==> src/rtl/elevator_scheduler.sv <==
// elevator_scheduler: single-car SCAN scheduler that latches floor requests, picks travel
// direction, times floor-to-floor travel and door dwell, and pulses the serviced button clear.
//   CLK                in   system clock, rising edge
//   RESET              in   asynchronous active-low reset
//   FLOOR_REQUEST      in   button inputs, bit i = floor i
//   CURRENT_FLOOR      out  registered car position
//   HALTED             out  1 unless the car is moving
//   DOOR_OPEN          out  1 while the door dwells
//   MOVING_UP/DOWN     out  travel direction while moving
//   PENDING            out  registered pending-request set
//   CLEAR_FLOOR_BUTTON out  one-cycle one-hot pulse for the floor just serviced
module elevator_scheduler #(
    parameter int FLOORS        = 4,
    parameter int FLOOR_BITS    = 2,
    parameter int TRAVEL_CYCLES = 8,
    parameter int DOOR_CYCLES   = 4,
    parameter int TIMER_BITS    = 8
) (
    input  logic                  CLK,
    input  logic                  RESET,
    input  logic [FLOORS-1:0]     FLOOR_REQUEST,
    output logic [FLOOR_BITS-1:0] CURRENT_FLOOR,
    output logic                  HALTED,
    output logic                  DOOR_OPEN,
    output logic                  MOVING_UP,
    output logic                  MOVING_DOWN,
    output logic [FLOORS-1:0]     PENDING,
    output logic [FLOORS-1:0]     CLEAR_FLOOR_BUTTON
);
    typedef enum logic [1:0] {IDLE, MOVE, DOOR, CHECK} state_t;

    state_t                state_q, state_d;
    logic [FLOOR_BITS-1:0] floor_q, floor_d;
    logic                  dir_q, dir_d;
    logic [FLOORS-1:0]     pending_q, pending_d;
    logic [TIMER_BITS-1:0] timer_q, timer_d;
    logic [FLOORS-1:0]     clear_q;
    logic [FLOORS-1:0]     svc, floor_oh;
    logic                  above, below, here;

    always_comb begin
        above    = 1'b0;
        below    = 1'b0;
        for (int i = 0; i < FLOORS; i++) begin
            above |= pending_q[i] && (FLOOR_BITS'(i) > floor_q);
            below |= pending_q[i] && (FLOOR_BITS'(i) < floor_q);
        end
        here     = pending_q[floor_q];
        floor_oh = FLOORS'(1) << floor_q;
        state_d  = state_q;
        floor_d  = floor_q;
        dir_d    = dir_q;
        timer_d  = timer_q;
        svc      = '0;
        case (state_q)
            IDLE, CHECK: begin
                if (here) begin
                    state_d = DOOR;
                    svc     = floor_oh;
                    timer_d = TIMER_BITS'(DOOR_CYCLES - 1);
                end else if (dir_q ? above : below) begin
                    state_d = MOVE;
                    timer_d = TIMER_BITS'(TRAVEL_CYCLES - 1);
                end else if (dir_q ? below : above) begin
                    state_d = MOVE;
                    dir_d   = ~dir_q;
                    timer_d = TIMER_BITS'(TRAVEL_CYCLES - 1);
                end else begin
                    state_d = IDLE;
                end
            end
            MOVE: begin
                if (timer_q == '0) begin
                    floor_d = dir_q ? floor_q + FLOOR_BITS'(1) : floor_q - FLOOR_BITS'(1);
                    state_d = CHECK;
                end else begin
                    timer_d = timer_q - TIMER_BITS'(1);
                end
            end
            DOOR: begin
                // A press for the open floor is absorbed without restarting the dwell
                svc = FLOOR_REQUEST[floor_q] ? floor_oh : '0;
                if (timer_q == '0) begin
                    state_d = CHECK;
                end else begin
                    timer_d = timer_q - TIMER_BITS'(1);
                end
            end
            default: state_d = IDLE;
        endcase
        // Servicing a floor overrides a same-cycle request for it
        pending_d = (pending_q | FLOOR_REQUEST) & ~svc;
    end

    always_ff @(posedge CLK or negedge RESET) begin
        if (!RESET) begin
            state_q   <= IDLE;
            floor_q   <= '0;
            dir_q     <= 1'b1;
            pending_q <= '0;
            timer_q   <= '0;
            clear_q   <= '0;
        end else begin
            state_q   <= state_d;
            floor_q   <= floor_d;
            dir_q     <= dir_d;
            pending_q <= pending_d;
            timer_q   <= timer_d;
            clear_q   <= svc;
        end
    end

    assign CURRENT_FLOOR      = floor_q;
    assign HALTED             = state_q != MOVE;
    assign DOOR_OPEN          = state_q == DOOR;
    assign MOVING_UP          = (state_q == MOVE) && dir_q;
    assign MOVING_DOWN        = (state_q == MOVE) && !dir_q;
    assign PENDING            = pending_q;
    assign CLEAR_FLOOR_BUTTON = clear_q;
endmodule
==> config.mk <==
export PLATFORM = asap7
export DESIGN_NAME = elevator_scheduler
export DESIGN_NICKNAME = d
export VERILOG_FILES = /design/src/rtl/elevator_scheduler.sv
export SDC_FILE = /design/constraint.sdc
export NUM_CORES = 1
export LEC_CHECK = 0
export BUFFER_PORTS_ARGS = -buffer_cell BUFx2_ASAP7_75t_R
export CAP_MARGIN = 40
export CORE_UTILIZATION = 51
export CORNER = TC
export DETAILED_ROUTE_END_ITERATION = 16
export PLACE_DENSITY_LB_ADDON = 0.05
export SLEW_MARGIN = 10
export SYNTH_ARGS = -nofsm -noshare
export SYNTH_HDL_FRONTEND = slang
export SYNTH_SLANG_ARGS = --single-unit
==> constraint.sdc <==
# times in ps, capacitances in fF
create_clock -name CLK -period 720 [get_ports CLK]
set_input_delay 108 -clock CLK [delete_from_list [all_inputs] [get_ports CLK]]
set_output_delay 108 -clock CLK [all_outputs]
set_load 1 [all_outputs]
Yosys cells after proc, flatten, opt, wreduce, memory -nomap -nowiden

Cells that the tools add are included.

Word-level logic and storage cells: 70
Input port bits: 6
Register bits: 21

Shift-type cells: 1
Reduce and logical (&&, ||, !) cells: 16
Bitwise operators: 10
$lt $le $gt $ge: 7
Muxes and demuxes: 20
Equality and inequality tests: 7
$add $sub $neg: 3

Operator list:

| kind                | count |
|---|---|
| $mux 8              | 4 |
| $pmux 8 s2          | 1 |
| $logic_and 1x1->1   | 8 |
| $logic_not 8->1     | 1 |
| $mux 4              | 2 |
| $pmux 4 s2          | 1 |
| $sub 8x1->8 const B | 1 |
| $mux 1              | 6 |
| $mux 2              | 3 |
| $and 4x4->4         | 1 |
| $bmux 1 s2          | 2 |
| $eq 2x2->1 const B  | 2 |
| $gt 2x2->1 const A  | 2 |
| $lt 1x2->1 const A  | 2 |
| $ne 2x1->1 const B  | 2 |
| $ne 4x4->1 const B  | 1 |
| $not 4->4           | 1 |
| $or 1x1->1          | 4 |
| $or 4x4->4          | 1 |
| $pmux 2 s2          | 1 |
| $reduce_and 2->1    | 2 |
| $reduce_and 4->1    | 1 |
| $reduce_or 2->1     | 2 |
| $shl 1x2->4 const A | 1 |
| other kinds (10)    | 12 |

Longest topological paths before layout

Gate-level depths: netlist of the first run.

Word-level depth: 9
Depth in mapped cells: 6

Least setup slack after synthesis of the first run

Ideal clock, no wire load.

Path kind: flip-flop to output port
Start: register state_q[0]
End: output MOVING_UP
Arrival: 171.0 ps
Buffers on the path: 1
Setup slack: 441.0 ps
Stages on the path, launching flop included: 6
Required time: 612.0 ps
Cells stage by stage: DFFASRHQNx1 > BUFx2 > INVx1 > AND2x2 > INVx1 > NOR2x1

Longest elaborated chain between the ends: 2

Ends and longest elaborated chain:

| item                   | RTL line | RTL |
|---|---|---|
| from (decl)            | 32       | `state_t state_q, state_d;` |
| from (signal assigned) | 104      | `state_q <= state_d;` |
| $eq 2x1->1             | 116      | `assign MOVING_UP = (state_q == MOVE) && dir_q;` |
| $logic_and 1x1->1      | 116      |  |
| to (decl)              | 25       | `output logic MOVING_UP,` |

Every way passes these cells.

Worst setup path after layout of the first run

Ends and elaborated chain as after synthesis.

==> impl_metrics.ini, run 1 <==
[clock_network]
cts_tree = done
clkSinkCount = 21
clock-root-buffer = BUFx2
ctsHoldBuffers = 0
clockBufferDepth = 2
clk_pin_slew_ps = 35
postCtsSetupBuffers = 0
cts_resized = 0
htreeDepth = 1
clk-insertion-delay-late_ps = 47
cts_made_buffers = 3

[detailed_routing]
dr.pass1.iters = 2
vias = 1349
via_per_inst = 6.16
antenna_left = 0
dr.first_iter.drc_count = 47
drc_errors = 0
drt_wl_total_um = 336
post_drt_wl_per_cell_um = 1.53

[finish]
drive_gt1_share_pct = 34.3
final_nets = 182
area_growth_pct = 13.9
diodes = 0
final_common_cell = BUFx2
final_cell_mix = 23 x BUFx2, 21 x DFFASRHQNx1, 21 x TIEHIx1
fin_cells = 219

[status]
run_status = completed

[yosys]
synth_cell_types = 34
ys_seq_elements = 21
avgSynthCellArea_sq_um = 0.141
ys_warn_count = 1
synth_cells = 142
ys_seq_area_share_pct = 39.7
synth-main-ff-cell = DFFASRHQNx1
syn-cell-area_sq_um = 20.1
async_reset_ff_share_pct = 100

[timing]
maxClockFrequency_ghz = 2.70
finalSetupViolCount = 0
final.setup.tns_ps = 0
fin_ws_ps = 349
slew_violations = 0
period_share_pct = 51.5
relSlewSlack_pct = 47.3
rsz0062_at_grt = no
tightest_slew_ps = 168
finalHoldViolations = 0
whs_ps = 59.9
skew_ps = 4.41
period_needed_ps = 371

[setup_path]
slowest_delay_ps = 99
worstPathCellList = INVx1, AND2x2, INVx1, NOR2x1, BUFx2
cp-end-kind = output pin
slowest_stage = DFFASRHQNx1
reg2reg_setup_slack_ps = 406
critical_path.most_common_cell = INVx1
cp.required_ps = 612
cp-start-kind = flop
r2r_cells = 5
crit_arrival_ps = 263
path_class = reg2out
cp_max_fo = 11
r2r-start = CURRENT_FLOOR[0]
crit_family = flip-flops
r2r_end = timer_q[1]
cp_num_buf_inv = 3

[power]
peakVddDrop_uv = 1760
p_seq_share_pct = 39.7
power_density_nw_per_um2 = 7250
p_int_mw = 0.0930
clkPwrFrac_pct = 9.5
p_comb_share_pct = 50.8
p_switching_mw = 0.0729
sw_frac_of_total_pct = 43.9
p_leak_nw = 16.4

[floorplanning]
initial_utilization_pct = 54.4
fp.dieArea_sq_um = 68.5
die_w_um = 8.27
die_h_um = 8.27
core_area_sq_um = 36.9
fp-row-count = 22
ioPinCount = 20

[place]
place.gp.congestion = 0.500
dp_hpwl_um = 262
port_buffers = 19
place_ws_ps = 405
dp_cells = 215

[worst_hold_path]
min_to = timer_q[7]
min_path_cells = 1
hp-class = reg2reg
worstHoldStart = timer_q[7]

[global_route]
grt_pass1_vias = 1265
track_usage_pct = 6.38
grt_pass1_wl_um = 551
grt_max_degree = 22
overflow = 0

[job]
cap_viol_max_count = 0
-- cells by family (layout without fill, tap and decap cells) --
logic type / after synthesis / count (layout) / share of synthesized area (%)
buffers and inverters: 30 / 43 / 10.2
flip-flops: 21 / 21 / 39.7
XOR/XNOR: 6 / 6 / 4.79
other: 1 / 21 / 0.218
AND/OR/NAND/NOR: 46 / 46 / 23.2
AO/OA/AOI/OAI: 38 / 38 / 21.9
-- worst max path at each step --
stage / start / to / slack, ps / cells past startpoint
CTS: state_q[0] / MOVING_UP / 347 / 5
floorplan: state_q[0] / MOVING_UP / 441 / 5
finish: state_q[0] / MOVING_UP / 349 / 5
detailed placement: state_q[0] / MOVING_UP / 405 / 5
global route: state_q[0] / MOVING_UP / 335 / 5
global placement: state_q[0] / MOVING_UP / 409 / 5
-- routing by layer --
layer | wire (um) | share of wire (%) | GRT usage (%) | vias up
M1 | - | - | - | 536
M2 | 133 | 40 | 14.5 | 743
M3 | 164 | 49 | 12.5 | 55
M4 | 26 | 7.7 | 2.40 | 15
M5 | 11 | 3.3 | 1.80 | 0
M6 | 0 | 0 | 0 | 0
M7 | 0 | 0 | 0 | -
-- flip-flops by register name (all words and copies together) (netlist names) --
signal and flops:
timer_q 8, CLEAR_FLOOR_BUTTON 4, CURRENT_FLOOR 2, PENDING 4, state_q 2, dir_q 1
-- cell type report --
type                            count  area (sq um)
Fill cell                         209          14.0
Multi-Input combinational cell     90          10.0
Sequential cell                    21          7.96
Timing Repair Buffer               19          1.39
Tap cell                           44          1.28
Inverter                           20          1.01
Tie cell                           21         0.919
Clock buffer                        4         0.292
-- per-stage QoR --
stage | instance area, sq um | power [mW] | util (%)
2_1_floorplan | 21.0 | 0.143 | -
3_3_place_gp | 22.6 | 0.150 | 61.2
3_5_place_dp | 22.6 | 0.151 | 61.2
4_1_cts | 22.9 | 0.167 | 62.0
5_1_grt | 22.9 | 0.173 | 62.0
6_report | 22.9 | 0.166 | 62.0
-- power groups by stage --
stage               Combinational (mW)  Clock (mW)  Sequential, mW
detailed placement              0.0842           0          0.0670
CTS                             0.0846      0.0162          0.0659
floorplan                       0.0874           0          0.0555
finish                          0.0842      0.0158          0.0659
global route                    0.0886      0.0171          0.0675
global placement                0.0834           0          0.0665
-- worst reg2reg max path: cells and delay by family, from the launching register on --
kind | cells | stage delay, ps
flip-flops | 1 | 132
buffers and inverters | 1 | 22
AO/OA/AOI/OAI | 4 | 153
-- synth_stat cells (3+ instances only) --
cell	count	share of area, %
AND4x1	4	2.0
OR5x1	4	2.3
DFFASRHQNx1	21	40
XNOR2x2	5	4.0
OAI21x1	5	2.9
OR3x1	4	1.7
AND3x1	7	3.1
OR4x1	3	1.5
OA21x2	10	5.1
AO21x1	5	2.2
AND5x1	3	1.7
BUFx2	5	1.8
OA211x2	3	1.7
INVx1	17	3.7
NOR2x1	3	1.3
AND2x2	9	3.9
NAND2x1	5	2.2
AOI21x1	9	5.2
Power figures use the tool's default switching activity.
==> inputs of run 2 (changes only) <==
--- a/config.mk
+++ b/config.mk
@@ -5,6 +5,7 @@
 export SDC_FILE = /design/constraint.sdc
 export NUM_CORES = 1
 export LEC_CHECK = 0
+export ABC_AREA = 1
 export BUFFER_PORTS_ARGS = -buffer_cell BUFx2_ASAP7_75t_R
 export CAP_MARGIN = 40
 export CORE_UTILIZATION = 51
==> constraint.sdc (replaced) <==
# times in ps, capacitances in fF
create_clock -name CLK -period 370 [get_ports CLK]
set_input_delay 55.5 -clock CLK [delete_from_list [all_inputs] [get_ports CLK]]
set_output_delay 55.5 -clock CLK [all_outputs]
set_load 1 [all_outputs]
==> run 2 against run 1 <==
Global-route usage up 0.14 points. Cell area up 9.3%. Clock skew down 0.37 ps. Die area up 5.2%. Synthesized cell count up 3.5%. Sequential share of layout area down 3.0 points. First-iteration DRC count down 81%. Setup slack worse by 250 ps. Worst hold slack worse by 45 ps. Critical endpoint is now timer_q[3]. Sequential power up 78%. Highest routed layer unchanged.
==> impl_metrics.ini, run 2 <==
[yosys]
yosysMostFrequentCell = DFFASRHQNx1
synth_area_leader_cell = DFFASRHQNx1
synth_cells = 147
ys_seq_area_share_pct = 37.1
synth_cell_types = 26
yosysTopAreaCellShare_pct = 37.1
ys_warn_count = 1
syn-cell-area_sq_um = 21.5
synth-main-ff-cell = DFFASRHQNx1
avgSynthCellArea_sq_um = 0.146
synth_common_cells = 21 x DFFASRHQNx1, 17 x INVx1, 16 x NAND2x1, 16 x NOR2x1
ys_top_cells_by_area = DFFASRHQNx1 37%, AOI21x1 7.6%, OAI21x1 7.6%
ys_seq_elements = 21
async_reset_ff_share_pct = 100

[finish]
drive_gt1_share_pct = 31.1
diodes = 0
final_common_cell = BUFx2
area_growth_pct = 16.5
largest_register = timer_q
final_cell_mix = 23 x BUFx2, 21 x DFFASRHQNx1, 21 x TIEHIx1
final_nets = 197
largest_reg_flops = 8

[timing]
period_needed_ps = 275
slew_violations = 0
relSlewSlack_pct = 69.8
skew_ps = 4.04
tightest_slew_ps = 96.6
final.setup.tns_ps = 0
period_share_pct = 74.3
finalHoldViolations = 0
finalSetupViolCount = 0
maxClockFrequency_ghz = 3.64
rsz0062_at_grt = no

[detailed_routing]
route.m4.wl_um = 24
dr.pass1.iters = 2
wl_m2_um = 140
dr.first_iter.drc_count = 9
post_drt_wl_per_cell_um = 1.41
vias = 1332
drc_errors = 0
drt_wl_total_um = 332
antenna_left = 0
dr.max_layer_used = M5
wl_m3_um = 152
via_per_inst = 5.64

[setup_path]
crit_arrival_ps = 307
r2r_cells = 7
r2r_end = timer_q[3]
path_class = reg2reg
cp-end-kind = flop
endpoint = timer_q[3]
cp_max_fo = 5
r2r-start = timer_q[0]
cp-start-kind = flop
reg2reg_setup_slack_ps = 95
startpoint = timer_q[0]
cp.required_ps = 402

[power]
p_leak_nw = 17.5
sw_frac_of_total_pct = 51.4
p_seq_share_pct = 26.3
clkPwrFrac_pct = 7.0
p_switching_mw = 0.229
p_total_mw = 0.445
peakVddDrop_uv = 5500
power_density_nw_per_um2 = 17800
p_int_mw = 0.216
p_comb_share_pct = 66.6

[floorplanning]
core_area_sq_um = 39.9
ioPinCount = 20
die_h_um = 8.49
fp.dieArea_sq_um = 72.0
fp-row-count = 23
initial_utilization_pct = 53.8
die_w_um = 8.49

[clock_network]
clockBufferDepth = 2
cts_made_buffers = 3
clock-root-buffer = BUFx2
htreeDepth = 1
clk-insertion-delay-late_ps = 47
cts_tree = done
clk_pin_slew_ps = 35
ctsHoldBuffers = 0
postCtsSetupBuffers = 0
clkSinkCount = 21
cts_resized = 0

[global_route]
track_usage_pct = 6.52
grt_pass1_wl_um = 581
grt_max_degree = 22
overflow = 0
grt_pass1_vias = 1267

[status]
run_status = completed

[worst_hold_path]
hp-class = in2async

[place]
dp_hpwl_um = 272
place.gp.congestion = 0.489
port_buffers = 19

[job]
cap_viol_max_count = 0
-- run 2: changes by cell type after synthesis, moves of 6 or more --
cell     previous run  this run
NOR2x1              3        16
NAND2x1             5        16
OA21x2             10         2
AND2x2              9         3
OAI21x1             5        14
NOR2x2              0         7
-- run 2: power groups by stage --
stage                     registers [mW]  logic (mW)  clock network, mW
final                              0.117       0.297             0.0313
after floorplan                    0.119       0.266                  0
after CTS                          0.117       0.299             0.0325
after global routing               0.119       0.313             0.0338
after global placement             0.119       0.296                  0
after detailed placement           0.120       0.298                  0
-- run 2: final cells by class --
type	count	area, sq um
well taps	46	1.34
repair buffers	21	1.56
tie cells	21	0.919
flip-flops and latches	21	7.96
fillers	220	14.9
multi-input cells	100	11.7
inverters	23	1.21
clock buffers	4	0.292
-- run 2: logic make-up (layout without fill, tap and decap cells) --
family	count (synthesis)	count (layout)	synth area share, %
compound gates	35	35	19.0
xor+xnor	6	6	4.48
buf+inv	25	48	8.08
flops	21	21	37.1
other cells	1	21	0.204
simple gates	59	59	31.1
-- run 2: worst max-delay path, cell delays in order, from the launching register on --
cell and delay, ps:
DFFASRHQNx1 86, NAND2x2 30, NOR2x2 23, NAND3x2 24, NOR2x1 27, AOI21x1 37
NAND2x1 18, OAI21x1 11
-- run 2: per-stage QoR --
stage                     worst slack, ps  std cells  hold slack (ps)  util [%]  area [sq um]
after floorplan                       110        167             28.8         -          22.3
after global placement               96.8        232             63.4      61.9          24.7
after detailed placement             92.6        232             64.9      61.9          24.7
after CTS                            93.8        236             14.5      62.7          25.0
after global routing                 83.5        236             14.1      62.7          25.0
final                                95.1        236             15.2      62.7          25.0
-- run 2: worst min-delay path by stage --
stage / to / cells after the start / from
6_report: CLEAR_FLOOR_BUTTON[0] / 1 / RESET
5_1_grt: CURRENT_FLOOR[1] / 1 / RESET
4_1_cts: state_q[0] / 1 / RESET
3_5_place_dp: timer_q[3] / 1 / timer_q[3]
3_3_place_gp: timer_q[3] / 1 / timer_q[3]
2_1_floorplan: dir_q / 0 / RESET
-- run 2: routing by layer --
metal  track usage, %  vias up
M7                  0        -
M1                  -      524
M4               1.79       14
M6                  0        0
M5               2.50        0
M2               16.0      741
M3               11.8       53
==> inputs of run 3 (changes only) <==
==> constraint.sdc (replaced) <==
# times in ps, capacitances in fF
create_clock -name CLK -period 261 [get_ports CLK]
set_input_delay 39.15 -clock CLK [delete_from_list [all_inputs] [get_ports CLK]]
set_output_delay 39.15 -clock CLK [all_outputs]
set_load 1 [all_outputs]
==> run 3 against run 2 <==
Critical path depth up 2. Clock power rose by 82%. Cell area up 8.3%. Critical endpoint is now timer_q[6].
==> impl_metrics.ini, run 3 (synthesized netlist as in run 2, its figures left out) <==
[detailed_routing]
via_per_inst = 5.43
vias = 1390
drc_errors = 0
post_drt_wl_per_cell_um = 1.40
drt_wl_total_um = 358
dr.pass1.iters = 2
antenna_left = 0
dr.first_iter.drc_count = 10

[finish]
final_common_cell = BUFx2
fill_cells = 215
fin_cells = 256
diodes = 0
final_cell_mix = 24 x BUFx2, 21 x DFFASRHQNx1, 21 x TIEHIx1
largest_register = timer_q
drive_gt1_share_pct = 37.6
area_growth_pct = 26.2
stdcell_area_sq_um = 27.1
final_nets = 217
utilization_pct = 67.9
largest_reg_flops = 8

[timing]
fin_ws_ps = 0.0900
skew_ps = 3.91
tightest_slew_ps = 92.4
final.setup.tns_ps = 0
relSlewSlack_pct = 71.1
slew_violations = 0
period_needed_ps = 261
period_share_pct = 100
whs_ps = 5.82
maxClockFrequency_ghz = 3.83
rsz0062_at_grt = yes
finalSetupViolCount = 0
finalHoldViolations = 0

[power]
power_density_nw_per_um2 = 26800
p_leak_nw = 21.0
p_seq_share_pct = 21.9
peakVddDrop_uv = 7740
sw_frac_of_total_pct = 47.4
p_total_mw = 0.726
clkPwrFrac_pct = 7.8
p_switching_mw = 0.344
p_int_mw = 0.382
p_comb_share_pct = 70.3

[setup_path]
reg2reg_setup_slack_ps = 0.09
cp-start-kind = flop
cp_max_fo = 5
slowest_delay_ps = 73
crit_arrival_ps = 293
cp.required_ps = 293
r2r_end = timer_q[6]
path_class = reg2reg
r2r_cells = 9
cp-end-kind = flop
r2r-start = CURRENT_FLOOR[0]
slowest_stage = DFFASRHQNx1
worstPathCellList = BUFx6f, BUFx6f, NOR2x2, NOR2x1, AOI21x1, NAND2x2, NOR2x2, AOI21x1, OAI21x1

[clock_network]
clock-root-buffer = BUFx2
cts_resized = 0
clk_pin_slew_ps = 36
htreeDepth = 1
clockBufferDepth = 2
clk-insertion-delay-late_ps = 47
cts_made_buffers = 3
cts_tree = done
clkSinkCount = 21

[global_route]
overflow = 0
grt_pass1_vias = 1364
grt_pass1_wl_um = 607
grt_max_degree = 22
track_usage_pct = 6.75

[floorplanning]
die_h_um = 8.49
ioPinCount = 20
fp.dieArea_sq_um = 72.0
core_area_sq_um = 39.9
fp-row-count = 23
die_w_um = 8.49
initial_utilization_pct = 53.8

[place]
placed_cell_area_sq_um = 25.6
place_ws_ps = -0.366
dp_cells = 241
dp_hpwl_um = 293
place.gp.congestion = 0.503
port_buffers = 19

[worst_hold_path]
min_to = PENDING[0]
min_path_cells = 3
hp-class = in2reg
worstHoldStart = FLOOR_REQUEST[0]

[job]
cap_viol_max_count = 0

[status]
run_status = completed
==> run 3: worst max path at each step <==
stage,slack (ps),to,startpoint
after detailed placement,-0.4,CLEAR_FLOOR_BUTTON[1],CURRENT_FLOOR[0]
after CTS,0.7,timer_q[0],CURRENT_FLOOR[0]
after global placement,1,CLEAR_FLOOR_BUTTON[3],CURRENT_FLOOR[0]
after floorplan,1,timer_q[6],timer_q[0]
after global routing,-10,timer_q[6],CURRENT_FLOOR[0]
final,0.09,timer_q[6],CURRENT_FLOOR[0]
==> run 3: power groups by stage <==
stage                     Clock (mW)  Combinational (mW)  Sequential (mW)
after CTS                     0.0585               0.500            0.158
after global placement             0               0.461            0.160
after detailed placement           0               0.467            0.161
after global routing          0.0607               0.535            0.161
final                         0.0570               0.511            0.159
after floorplan                    0               0.377            0.169
==> run 3: layout make-up <==
cell class,instances,area (sq um),share of cell area [%]
sequential,21,7.96,29.4
clock buffer,4,0.423,1.56
tie,21,0.919,3.39
tap,46,1.34,4.95
timing repair buffer,41,3.51,13.0
multi-input combinational,100,11.7,43.3
inverter,23,1.21,4.47
==> run 3: metal layers <==
metal | wire length, um | part of all wire, % | GRT usage (%)
M3 | 181 | 51 | 13.8
M2 | 140 | 39 | 15.7
M5 | 11 | 3.1 | 1.69
M4 | 25 | 7.0 | 1.67
M6 | 0 | 0 | 0
M7 | 0 | 0 | 0
==> run 3: repair_timing <==
item,in CTS,in global routing
endpoints found under the hold margin,20,0
hold buffers,1,0
setup buffers,4,5
cloned,0,1
pin swaps,5,8
endpoints found under the setup margin,4,7
==> run 3: worst max-delay path, delay by kind of cell (launching register included) <==
kind                   cells  cell delay, ps
flip-flops                 1              73
AO/OA/AOI/OAI              3              62
AND/OR/NAND/NOR            4              60
buffers and inverters      2              49
